===== src/rtl/ili9488_fill_engine.sv =====
// ili9488_fill_engine
// Fills the whole ILI9488 panel with one RGB565 color over the 16-bit 8080-I
// bus: full-panel column/page window, Memory Write, then H_RES*V_RES pixels.
// The sequencer runs one cycle ahead of the registered bus outputs, so the
// bus always shows what the sequencer decided on the previous cycle.
module ili9488_fill_engine #(
   parameter int H_RES   = 320,
   parameter int V_RES   = 480,
   parameter int WR_HALF = 1
) (
   input  logic        clk,
   input  logic        reset_done,
   input  logic [15:0] color,
   output logic        lcd_cs_n,
   output logic        lcd_dc,
   output logic        lcd_wr_n,
   output logic        lcd_rd_n,
   output logic [15:0] lcd_data,
   output logic        fill_done
);

   localparam int N_PIX  = H_RES * V_RES;
   localparam int PIX_W  = $clog2(N_PIX + 1);
   localparam int HALF_W = (WR_HALF > 1) ? $clog2(WR_HALF) : 1;

   localparam logic [PIX_W-1:0]  PIX_LAST  = PIX_W'(N_PIX - 1);
   localparam logic [HALF_W-1:0] HALF_LAST = HALF_W'(WR_HALF - 1);
   localparam logic [15:0]       H_LAST    = 16'(H_RES - 1);
   localparam logic [15:0]       V_LAST    = 16'(V_RES - 1);
   localparam logic [3:0]        ROM_LAST  = 4'd10;

   localparam logic [1:0] S_IDLE = 2'd0;
   localparam logic [1:0] S_CMD  = 2'd1;
   localparam logic [1:0] S_PIX  = 2'd2;
   localparam logic [1:0] S_DONE = 2'd3;

   // Setup ROM: {dc, data}; commands and parameters carry only a low byte.
   function automatic logic [16:0] rom_entry(input logic [3:0] idx);
      logic [16:0] e;
      case (idx)
         4'd0:    e = {1'b0, 16'h002A};
         4'd1:    e = {1'b1, 16'h0000};
         4'd2:    e = {1'b1, 16'h0000};
         4'd3:    e = {1'b1, 8'h00, H_LAST[15:8]};
         4'd4:    e = {1'b1, 8'h00, H_LAST[7:0]};
         4'd5:    e = {1'b0, 16'h002B};
         4'd6:    e = {1'b1, 16'h0000};
         4'd7:    e = {1'b1, 16'h0000};
         4'd8:    e = {1'b1, 8'h00, V_LAST[15:8]};
         4'd9:    e = {1'b1, 8'h00, V_LAST[7:0]};
         4'd10:   e = {1'b0, 16'h002C};
         default: e = 17'h0;
      endcase
      return e;
   endfunction

   logic [1:0]        state_q, state_d;
   logic [3:0]        idx_q, idx_d;
   logic [PIX_W-1:0]  pix_q, pix_d;
   logic [HALF_W-1:0] half_q, half_d;
   logic              phase_q, phase_d;     // 0 = wr_n low phase, 1 = high phase
   logic [15:0]       color_q, color_d;
   logic              cs_n_q, cs_n_d;
   logic              dc_q, dc_d;
   logic              wr_n_q, wr_n_d;
   logic [15:0]       data_q, data_d;
   logic              done_q, done_d;
   logic [16:0]       bus_word;
   logic              phase_end;

   // Sequencer and next-output decode.
   always_comb begin
      state_d   = state_q;
      idx_d     = idx_q;
      pix_d     = pix_q;
      half_d    = half_q;
      phase_d   = phase_q;
      color_d   = color_q;
      cs_n_d    = cs_n_q;
      dc_d      = dc_q;
      wr_n_d    = wr_n_q;
      data_d    = data_q;
      done_d    = done_q;
      bus_word  = (state_q == S_CMD) ? rom_entry(idx_q) : {1'b1, color_q};
      phase_end = (half_q == HALF_LAST);
      case (state_q)
         S_IDLE: begin
            color_d = color;
            idx_d   = 4'd0;
            pix_d   = '0;
            half_d  = '0;
            phase_d = 1'b0;
            cs_n_d  = 1'b1;
            wr_n_d  = 1'b1;
            dc_d    = 1'b0;
            data_d  = 16'h0;
            done_d  = 1'b0;
            state_d = S_CMD;
         end
         S_CMD, S_PIX: begin
            // The word is constant for a whole slot, so dc/data only move
            // together with the wr_n fall that opens the next slot.
            cs_n_d = 1'b0;
            wr_n_d = phase_q;
            dc_d   = bus_word[16];
            data_d = bus_word[15:0];
            if (phase_end) begin
               half_d  = '0;
               phase_d = ~phase_q;
            end else begin
               half_d = half_q + HALF_W'(1);
            end
            if (phase_end && phase_q) begin
               if (state_q == S_CMD) begin
                  if (idx_q == ROM_LAST) state_d = S_PIX;
                  else                   idx_d   = idx_q + 4'd1;
               end else begin
                  if (pix_q == PIX_LAST) state_d = S_DONE;
                  else                   pix_d   = pix_q + PIX_W'(1);
               end
            end
         end
         S_DONE: begin
            cs_n_d = 1'b1;
            wr_n_d = 1'b1;
            dc_d   = 1'b0;
            data_d = 16'h0;
            done_d = 1'b1;
         end
         default: state_d = S_IDLE;
      endcase
   end

   // State and output registers; reset returns the bus to idle at once.
   always_ff @(posedge clk or posedge reset_done) begin
      if (reset_done) begin
         state_q <= S_IDLE;
         idx_q   <= 4'd0;
         pix_q   <= '0;
         half_q  <= '0;
         phase_q <= 1'b0;
         color_q <= 16'h0;
         cs_n_q  <= 1'b1;
         dc_q    <= 1'b0;
         wr_n_q  <= 1'b1;
         data_q  <= 16'h0;
         done_q  <= 1'b0;
      end else begin
         state_q <= state_d;
         idx_q   <= idx_d;
         pix_q   <= pix_d;
         half_q  <= half_d;
         phase_q <= phase_d;
         color_q <= color_d;
         cs_n_q  <= cs_n_d;
         dc_q    <= dc_d;
         wr_n_q  <= wr_n_d;
         data_q  <= data_d;
         done_q  <= done_d;
      end
   end

   assign lcd_cs_n  = cs_n_q;
   assign lcd_dc    = dc_q;
   assign lcd_wr_n  = wr_n_q;
   assign lcd_rd_n  = 1'b1;
   assign lcd_data  = data_q;
   assign fill_done = done_q;

endmodule

===== config.mk =====
export PLATFORM = asap7
export DESIGN_NAME = ili9488_fill_engine
export DESIGN_NICKNAME = d
export VERILOG_FILES = /design/src/rtl/ili9488_fill_engine.sv
export SDC_FILE = /design/constraint.sdc
export NUM_CORES = 1
export LEC_CHECK = 0
export ABC_AREA = 0
export ABC_CLOCK_PERIOD_IN_PS = 910
export CAP_MARGIN = 20
export CORE_MARGIN = 1.2
export CORE_UTILIZATION = 42
export CORNER = WC
export DETAILED_ROUTE_END_ITERATION = 12
export DONT_BUFFER_PORTS = 1
export PLACE_DENSITY_LB_ADDON = 0.25
export SKIP_LAST_GASP = 1
export SYNTH_ARGS = -nofsm -noshare
export SYNTH_HDL_FRONTEND = slang
export SYNTH_SLANG_ARGS = --single-unit

===== constraint.sdc =====
# times in ps, capacitances in fF
create_clock -name clk -period 910 [get_ports clk]
set_input_delay 91 -clock clk [delete_from_list [all_inputs] [get_ports clk]]
set_output_delay 91 -clock clk [all_outputs]
set_load 2 [all_outputs]

# Yosys cells after proc, flatten, opt, wreduce, memory -nomap -nowiden
# Memories as Yosys holds them, arrays and structs flattened.
# Cells that the tools add are included.
[word_totals] regBits=62 mem_bits_ro=144 memories=1
[classes] n_addsub=3 n_eq_ne=13 n_mux=23 n_bitwise=2 reduce_logical=10
[mem_list] memory="(no name shown)" depth=16 width=9 read_ports=1 rd_ports_with_merged_regs=0 write_ports=0 line="40" text="case (idx)"
[ops] operator="2-to-1 mux 18 bit" n=3
[ops] operator="one-hot mux 18 bit (2 select lines)" n=1
[ops] operator="one-hot mux 16 bit (2 select lines)" n=1
[ops] operator="adder 18 x 1 -> 18 bit, second input constant" n=1
[ops] operator="equality test 18 bit, second input constant" n=1
[ops] operator="2-to-1 mux 17 bit" n=1
[ops] operator="2-to-1 mux 4 bit" n=3
[ops] operator="!= test 2 bit, second input constant" n=6
[ops] operator="one-hot mux 1 bit (2 select lines)" n=6
[ops] operator="AND reduction 4 bit" n=3
[ops] operator="2-to-1 mux 2 bit" n=4
[ops] operator="one-hot mux 4 bit (2 select lines)" n=1
[ops] operator="!= test 3 bit, second input constant" n=2
[ops] operator="adder 4 x 1 -> 4 bit, second input constant" n=1
[ops] operator="equality test 2 bit, second input constant" n=2
[ops] operator="equality test 4 bit, second input constant" n=1
[ops] operator="one-hot mux 2 bit (2 select lines)" n=1
[ops] operator="nonzero test 2 bit" n=2
[ops] operator="OR reduction 2 bit" n=2
[ops] operator="equality test 2 x 1 -> 1 bit, second input constant" n=1
[ops] operator="logical NOT 2 bit" n=1
[ops] operator="2-to-1 mux 1 bit" n=2
[ops] operator="inverter 1 bit" n=2
[ops] operator="AND reduction 2 bit" n=1
[ops] operator="2 further kinds" n=2

# Depth between registers and ports, before layout
# Gate-level depths: netlist of run 1.
[depth] ltp_word=5 ltp_mapped=8 mapped_depth_nobuf=5

# Worst setup path after synthesis of run 1
# OpenSTA, ideal clock, no wires.
[synth_path] path_kind="register to register" from="register pix_q[0]" to="register pix_q[11]" setup_ps=12.0 arrival_ps=425.0 t_required_ps=898.0 path_slack_ps=473.0 path_stages_with_launch=8 path_buffers=2 synth_period_minus_slack_ps=437.0 cell_sequence="DFFASRHQNx1 > OR3x1 > BUFx3 > OR4x1 > OA21x2 > BUFx6f > AND3x1 > AO21x2"
[synth_between] elab_chain_len=5 elab_cells_between_ends=8 cone_classes="add/sub: 1; eq/ne: 2; mux: 4; reduce/logical: 1"
[synth_rtl] item="start: declaration" line="59" text="logic [PIX_W-1:0] pix_q, pix_d;"
[synth_rtl] item="start signal: assignment" line="151" text="pix_q <= pix_d;"
[synth_rtl] item="adder 18 x 1 -> 18 bit" line="119" text="else pix_d = pix_q + PIX_W'(1);"
[synth_rtl] item="2-to-1 mux 18 bit" line="118" text="if (pix_q == PIX_LAST) state_d = S_DONE;"
[synth_rtl] item="2-to-1 mux 18 bit" line="114" text="if (state_q == S_CMD) begin"
[synth_rtl] item="2-to-1 mux 18 bit" line="113" text="if (phase_end && phase_q) begin"
[synth_rtl] item="one-hot mux 18 bit (2 select lines)" line="86" text="case (state_q)"
# Parallel ways exist; a longest one is shown, timed or not. The select of a mux whose other input is x is not followed.
# A chain may end at the register's enable or synchronous reset.

# Final worst setup path of run 1
[layout_path] from="register pix_q[3]" to="register pix_q[14]"
# The elaborated chain is that of the path after synthesis.

==> results of run 1 <==
kinds of logic after synthesis:
group,after synthesis
AO/OA/AOI/OAI,75
XOR/XNOR,4
adder cells (fa/ha/maj),1
buffers and inverters,72
flip-flops,61
other,1
AND/OR/NAND/NOR,102
layer usage:
| metal | track usage | vias up | routed length, um |
|---|---|---|---|
| M4 | 0.0215 | 35 | 65 |
| M1 | - | 1129 | - |
| M2 | 0.137 | 1656 | 301 |
| M6 | 0 | 0 | 0 |
| M3 | 0.109 | 173 | 358 |
| M5 | 0.0249 | 0 | 31 |
| M7 | 0 | - | 0 |
worst min-delay path by stage:
stage / start / endpoint / slack [ps] / cells past startpoint
floorplan: pix_q[7] / pix_q[7] / 80 / 1
CTS: reset_done / pix_q[17] / 14 / 2
detailed placement: color_q[6] / lcd_data[6] / 86 / 1
global placement: color_q[5] / lcd_data[5] / 86 / 1
global route: color[11] / color_q[11] / 7 / 2
finish: reset_done / pix_q[17] / 15 / 2
power breakdown:
part / switching, mW / internal (mW) / total (mW)
registers: 0.000943 / 0.0457 / 0.0467
logic: 0.00442 / 0.00257 / 0.00732
clock network: 0.0236 / 0.0137 / 0.0373
total: 0.0290 / 0.0619 / 0.0914
sequential cells by signal (all words and copies together) (netlist names):
register / cells
pix_q: 18
color_q: 16
lcd_data: 16
idx_q: 4
state_q: 2
fill_done: 1
lcd_cs_n: 1
lcd_dc: 1
lcd_wr_n: 1
phase_q: 1
placed cells by master, fill, tap and decap left out, types with 6 or more instances in the layout:
master | netlist | layout
AND2x2 | 9 | 9
INVx1 | 53 | 52
OA211x2 | 6 | 6
DFFASRHQNx1 | 61 | 61
NAND2x1 | 26 | 26
OA21x2 | 23 | 23
AO21x1 | 20 | 20
AND3x1 | 14 | 14
TIEHIx1 | 1 | 62
AO21x2 | 6 | 6
NOR2x1 | 15 | 15
BUFx2 | 13 | 30
OR3x1 | 13 | 13
stage by stage:
| step | worst slack (ps) | instance area [um2] |
|---|---|---|
| floorplan | 442 | 48.3 |
| global placement | 406 | 49.2 |
| detailed placement | 398 | 49.2 |
| CTS | 386 | 51.7 |
| global route | 367 | 51.7 |
| finish | 385 | 51.7 |
layout make-up:
| type | instances | area (um2) |
|---|---|---|
| Sequential cell | 61 | 23.1 |
| Clock buffer | 11 | 0.904 |
| Timing Repair Buffer | 20 | 1.46 |
| Fill cell | 556 | 54.6 |
| Clock inverter | 5 | 0.423 |
| Tie cell | 62 | 2.71 |
| Multi-Input combinational cell | 182 | 18.4 |
| Inverter | 54 | 2.46 |
| Tap cell | 76 | 2.22 |
==> impl_metrics.prom, run 1 <==
# TYPE chip_impl_metric gauge
chip_impl_metric{name="route.antenna.remaining_nets",unit=""} 0
chip_impl_metric{name="cts_made_buffers",unit=""} 9
chip_impl_metric{name="worst_clock_skew",unit="ps"} 9.19
chip_impl_metric{name="post_synth_and_or_nand_nor_area_fraction",unit=""} 0.210
chip_impl_metric{name="first_global_vias",unit=""} 2745
chip_impl_info{name="regToRegEndpoint",value="pix_q[14]"} 1
chip_impl_metric{name="vias",unit=""} 2993
chip_impl_metric{name="critPathMaxStageDelay",unit="ps"} 128
chip_impl_metric{name="drt-initial-drc-count",unit=""} 62
chip_impl_metric{name="timing.hold.ws",unit="ps"} 15.4
chip_impl_info{name="min_path_type",value="in -> async"} 1
chip_impl_info{name="largest_family_of_logic_cells_by_synthesized_area",value="simple AND/OR/NAND/NOR gates"} 1
chip_impl_metric{name="overflow",unit=""} 0
chip_impl_metric{name="final_util",unit=""} 0.486
chip_impl_metric{name="actual_slew_at_the_worst_max_slew_pin",unit="ps"} 223
chip_impl_metric{name="crit_required",unit="ps"} 977
chip_impl_info{name="slowest_stage",value="AO221x1"} 1
chip_impl_metric{name="clk_transition_reported_paths",unit="ps"} 51
chip_impl_metric{name="critical_path.n_buffers_inverters",unit=""} 0
chip_impl_info{name="synth_commonest_cells",value="61 x DFFASRHQNx1, 53 x INVx1, 26 x NAND2x1"} 1
chip_impl_metric{name="final_layout_size_suffix_gt1_frac",unit=""} 0.248
chip_impl_metric{name="flow.area_growth_from_synthesis",unit="%"} 13.4
chip_impl_metric{name="timing_hold_violations_final",unit=""} 0
chip_impl_metric{name="number_of_sinks_driven_by_the_clock_tree",unit=""} 61
chip_impl_metric{name="timing_max_transition_violations_final",unit=""} 0
chip_impl_metric{name="cts_post_setup_buffers_inserted",unit=""} 0
chip_impl_metric{name="fp-row-count",unit=""} 38
chip_impl_metric{name="yosys.area_share.adder",unit=""} 0.00288
chip_impl_metric{name="routed_wire_length_per_instance",unit="um"} 1.61
chip_impl_metric{name="holdBufCountCts",unit=""} 17
chip_impl_metric{name="critical_path.max_fanout",unit=""} 18
chip_impl_metric{name="synth_xor_xnor_area_share",unit=""} 0.0141
chip_impl_metric{name="placedCellCount",unit=""} 438
chip_impl_metric{name="chipWidth",unit="um"} 12.8
chip_impl_metric{name="p_total",unit="uW"} 91.4
chip_impl_metric{name="ir_drop",unit="V"} 0.000736
chip_impl_metric{name="ys_seq_elements",unit=""} 61
chip_impl_info{name="critPathLaunch",value="pix_q[3]"} 1
chip_impl_info{name="synth_largest_area_cell",value="DFFASRHQNx1"} 1
chip_impl_metric{name="p_per_area",unit="nW/um2"} 1770
chip_impl_info{name="setup_repair_after_global_routing_missed_its_margin",value="no"} 1
chip_impl_info{name="yosys-top-cells-area",value="DFFASRHQNx1 51%, OA21x2 5.1%, INVx1 5.1%"} 1
chip_impl_metric{name="layoutNonFillerInstCount",unit=""} 471
chip_impl_metric{name="nets",unit=""} 408
chip_impl_metric{name="floorplan_die_area",unit="um2"} 164
chip_impl_metric{name="setup_violations",unit=""} 0
chip_impl_metric{name="r2r.worst_path.cells",unit=""} 5
chip_impl_metric{name="cap_violations",unit=""} 0
chip_impl_metric{name="post-synth-top-area-fraction",unit=""} 0.507
chip_impl_metric{name="post-route-drc-count",unit=""} 0
chip_impl_metric{name="syn_area_per_cell",unit="um2"} 0.144
chip_impl_metric{name="wirelength",unit="um"} 757
chip_impl_metric{name="asyncSetResetFlopFracSynth",unit=""} 1.00
chip_impl_metric{name="synth.yosys.warnings",unit=""} 1
chip_impl_metric{name="initial_utilization",unit=""} 0.429
chip_impl_metric{name="first_pass_grt_wire_length",unit="um"} 1260
chip_impl_info{name="synthMostInstantiatedCell",value="DFFASRHQNx1"} 1
chip_impl_metric{name="route.detailed.vias_per_inst",unit=""} 6.35
chip_impl_metric{name="gp_routability_congestion",unit=""} 0.525
chip_impl_metric{name="finalCritPeriodShare",unit=""} 0.577
chip_impl_info{name="timing.critical_path.max_delay_family",value="compound AO/OA/AOI/OAI gates"} 1
chip_impl_info{name="dominantRegCellSynth",value="DFFASRHQNx1"} 1
chip_impl_metric{name="cp_num_cells",unit=""} 5
chip_impl_metric{name="grt_start_max_net_pins",unit=""} 35
chip_impl_metric{name="diodes",unit=""} 0
chip_impl_metric{name="core_region_area",unit="um2"} 106
chip_impl_info{name="end_kind",value="flip-flop"} 1
chip_impl_info{name="run_status",value="finished, final reports clean"} 1
chip_impl_metric{name="rrSetupSlack",unit="ps"} 385
chip_impl_metric{name="htree_num_levels",unit=""} 3
chip_impl_metric{name="slew_headroom",unit=""} 0.303
chip_impl_metric{name="worst_ep_arrival_time",unit="ps"} 593
chip_impl_metric{name="max_freq",unit="MHz"} 1900
chip_impl_metric{name="ys_seq_area_frac",unit=""} 0.507
chip_impl_metric{name="cts_repair_resize_count",unit=""} 0
chip_impl_metric{name="overall_die_height",unit="um"} 12.8
chip_impl_metric{name="clkLatencyLatePin",unit="ps"} 97
chip_impl_metric{name="final.setup.tns",unit="ps"} 0
chip_impl_info{name="crit_chain",value="OR5x1, NOR3x2, AO221x1, OA21x2, OR2x2"} 1
chip_impl_metric{name="grt_use_total",unit=""} 0.0593
chip_impl_metric{name="syn_area",unit="um2"} 45.6
chip_impl_metric{name="power.static_leakage",unit="nW"} 482
chip_impl_metric{name="numPortBuffers",unit=""} 0
chip_impl_metric{name="num_io_pins",unit=""} 39
chip_impl_info{name="cts_tree",value="built"} 1
chip_impl_info{name="clock-root-buffer",value="BUFx2"} 1
chip_impl_metric{name="synthDistinctLibCells",unit=""} 37
chip_impl_info{name="worst-setup-path-type",value="reg -> reg"} 1
chip_impl_metric{name="detailedRoute.firstPassIterationCount",unit=""} 4
chip_impl_info{name="timing.critical_path.to",value="pix_q[14]"} 1
chip_impl_info{name="worstSetupStartpointType",value="flip-flop"} 1
chip_impl_info{name="r2r-start",value="pix_q[3]"} 1
chip_impl_metric{name="cts-root-to-sink-buffers",unit=""} 2
chip_impl_metric{name="fraction_of_the_mapped_netlist_area_in_compound_gates",unit=""} 0.177
chip_impl_metric{name="synth_cells",unit=""} 316
chip_impl_metric{name="shortest_clock_period_the_worst_path_allows_after_layout",unit="ps"} 525
chip_impl_metric{name="dp_hpwl",unit="um"} 534
Note: power is estimated with default switching activity, not from simulation.
==> run 2, diff against run 1 <==
- ABC_CLOCK_PERIOD_IN_PS: 910 -> 480
- clock period: 910 -> 480 ps (I/O delays scaled with it)
==> run 2 against run 1 <==
Register-to-register slack got worse by 370 ps. Critical path depth rose by 1. Sequential share of layout area fell by 2.6 points. First-iteration DRC count rose by 73%. Clock power rose by 78%. Utilization rose by 2.9 points. Total power rose by 88%. Via count rose by 3.2%. Clock skew barely moved. Cell area rose by 6.1%. Sequential power rose by 90%. Global-route usage rose by 0.43 points. Critical endpoint is now pix_q[1].
==> impl_metrics.prom, run 2 (synthesized netlist as in run 1, its figures left out) <==
# TYPE chip_impl_metric gauge
chip_impl_info{name="run_status",value="finished, final reports clean"} 1
chip_impl_metric{name="grt.m3_usage",unit=""} 0.122
chip_impl_metric{name="final_layout_size_suffix_gt1_frac",unit=""} 0.324
chip_impl_metric{name="nets",unit=""} 451
chip_impl_info{name="cts_tree",value="built"} 1
chip_impl_metric{name="overflow",unit=""} 0
chip_impl_info{name="crit_chain",value="OR5x2, NOR3x2, AO221x1, BUFx3, AO21x1, AO21x2"} 1
chip_impl_metric{name="shortest_clock_period_the_worst_path_allows_after_layout",unit="ps"} 463
chip_impl_metric{name="grt_start_max_net_pins",unit=""} 52
chip_impl_metric{name="diodes",unit=""} 0
chip_impl_metric{name="route.detailed.vias_per_inst",unit=""} 6.01
chip_impl_metric{name="max_freq",unit="MHz"} 2160
chip_impl_metric{name="dp_hpwl",unit="um"} 558
chip_impl_metric{name="p_per_area",unit="nW/um2"} 3140
chip_impl_metric{name="timing_hold_violations_final",unit=""} 0
chip_impl_metric{name="groute.layer.m4.usage",unit=""} 0.0172
chip_impl_metric{name="finalCritPeriodShare",unit=""} 0.964
chip_impl_metric{name="power.static_leakage",unit="nW"} 534
chip_impl_info{name="worstSetupStartpointType",value="flip-flop"} 1
chip_impl_metric{name="timing.hold.ws",unit="ps"} 2.89
chip_impl_metric{name="worst_ep_arrival_time",unit="ps"} 530
chip_impl_metric{name="actual_slew_at_the_worst_max_slew_pin",unit="ps"} 232
chip_impl_metric{name="final.setup.tns",unit="ps"} 0
chip_impl_metric{name="first_global_vias",unit=""} 2895
chip_impl_metric{name="ir_drop",unit="V"} 0.00140
chip_impl_info{name="top_usage_layer",value="M2"} 1
chip_impl_metric{name="design_area",unit="um2"} 54.9
chip_impl_metric{name="slew_headroom",unit=""} 0.277
chip_impl_metric{name="vias",unit=""} 3090
chip_impl_metric{name="placed_cell_area",unit="um2"} 50.0
chip_impl_info{name="mostFrequentLayoutCell",value="BUFx2"} 1
chip_impl_metric{name="clkLatencyLatePin",unit="ps"} 95
chip_impl_metric{name="overall_die_height",unit="um"} 12.8
chip_impl_metric{name="drt-initial-drc-count",unit=""} 107
chip_impl_info{name="setup_repair_after_global_routing_missed_its_margin",value="no"} 1
chip_impl_info{name="min_path_type",value="in -> async"} 1
chip_impl_info{name="max_flop_register",value="pix_q"} 1
chip_impl_metric{name="setup_violations",unit=""} 0
chip_impl_metric{name="critical_path.n_buffers_inverters",unit=""} 1
chip_impl_metric{name="num_io_pins",unit=""} 39
chip_impl_metric{name="gp_routability_congestion",unit=""} 0.550
chip_impl_metric{name="timing_max_transition_violations_final",unit=""} 0
chip_impl_metric{name="cap_violations",unit=""} 0
chip_impl_metric{name="floorplan_die_area",unit="um2"} 164
chip_impl_info{name="worst-setup-path-type",value="reg -> reg"} 1
chip_impl_info{name="final_cell_mix",value="71 x BUFx2, 62 x TIEHIx1, 61 x DFFASRHQNx1"} 1
chip_impl_metric{name="grt_use_total",unit=""} 0.0635
chip_impl_metric{name="critPathMaxStageDelay",unit="ps"} 115
chip_impl_metric{name="flow.area_growth_from_synthesis",unit="%"} 20.3
chip_impl_metric{name="worst_clock_skew",unit="ps"} 9.19
chip_impl_metric{name="routed_wire_length_per_instance",unit="um"} 1.58
chip_impl_metric{name="chipWidth",unit="um"} 12.8
chip_impl_metric{name="numPortBuffers",unit=""} 0
chip_impl_metric{name="p_total",unit="uW"} 172
chip_impl_metric{name="number_of_sinks_driven_by_the_clock_tree",unit=""} 61
chip_impl_metric{name="htree_num_levels",unit=""} 3
chip_impl_metric{name="largest_register_ff_count",unit=""} 18
chip_impl_info{name="end_kind",value="flip-flop"} 1
chip_impl_metric{name="route.antenna.remaining_nets",unit=""} 0
chip_impl_metric{name="clk_transition_reported_paths",unit="ps"} 51
chip_impl_metric{name="crit_required",unit="ps"} 547
chip_impl_metric{name="fp-row-count",unit=""} 38
chip_impl_metric{name="use_m2",unit=""} 0.143
chip_impl_info{name="timing.critical_path.max_delay_family",value="simple AND/OR/NAND/NOR gates"} 1
chip_impl_metric{name="cts-root-to-sink-buffers",unit=""} 2
chip_impl_info{name="clock-root-buffer",value="BUFx2"} 1
chip_impl_metric{name="first_pass_grt_wire_length",unit="um"} 1350
chip_impl_metric{name="detailedRoute.firstPassIterationCount",unit=""} 4
chip_impl_metric{name="post-route-drc-count",unit=""} 0
chip_impl_metric{name="initial_utilization",unit=""} 0.429
chip_impl_metric{name="wirelength",unit="um"} 810
chip_impl_metric{name="critical_path.max_fanout",unit=""} 18
chip_impl_info{name="slowest_stage",value="OR5x2"} 1
chip_impl_metric{name="core_region_area",unit="um2"} 106
chip_impl_metric{name="cts_made_buffers",unit=""} 9
==> run 2: path summary, 6_finish.rpt <==
| check | cells past startpoint | end | slack [ps] | from |
|---|---|---|---|---|
| setup / recovery | 6 | pix_q[1] | 17 | pix_q[6] |
| hold / removal | 2 | color_q[5] | 3 | reset_done |
| setup reg to reg | 6 | pix_q[1] | 17 | pix_q[6] |
| hold reg to reg | 1 | lcd_data[6] | 75 | color_q[6] |
| max in group asynchronous | 3 | lcd_data[5] | 322 | reset_done |
| min in group clk | 3 | color_q[6] | 10 | color[6] |
==> run 2: what timing repair did <==
item                                   4_1_cts  5_1_grt
endpoints found under the hold margin       64        3
setup endpoints to repair                    0        8
hold buffers                                45        3
setup buffers                                0        1
resized for setup                            0        1
==> run 2: worst reg2reg max path: cells and delay by family (launching register included) <==
kind	cells	stage delay, ps
simple gates	2	153
compound gates	3	128
flops	1	104
buf+inv	1	51
==> run 2: power by group <==
| group | internal [mW] | switching, mW | total [mW] |
|---|---|---|---|
| logic | 0.00736 | 0.00929 | 0.0170 |
| registers | 0.0866 | 0.00181 | 0.0885 |
| clock network | 0.0222 | 0.0443 | 0.0665 |
| total | 0.116 | 0.0554 | 0.172 |
==> run 2: cell type report <==
class,instances,area (um2)
sequential,61,23.1
tap,76,2.22
clock buffer,11,0.802
clock inverter,5,0.437
inverter,54,2.46
timing repair buffer,63,4.67
multi-input combinational,182,18.4
fill,571,51.5
tie,62,2.71
==> run 2: per-layer routing <==
metal  vias up  wire length (um)
M6           0                 0
M4          39                53
M5           0                35
M2        1700               322
M7           -                 0
M1        1215                 -
M3         136               398
==> run 2: stage by stage <==
stage	utilization	worst slack, ps	std cells
after floorplan	-	43.0	377
after CTS	0.513	10.4	510
after detailed placement	0.470	18.7	449
after global routing	0.516	0.471	514
final	0.516	17.3	514
after global placement	0.470	29.8	449
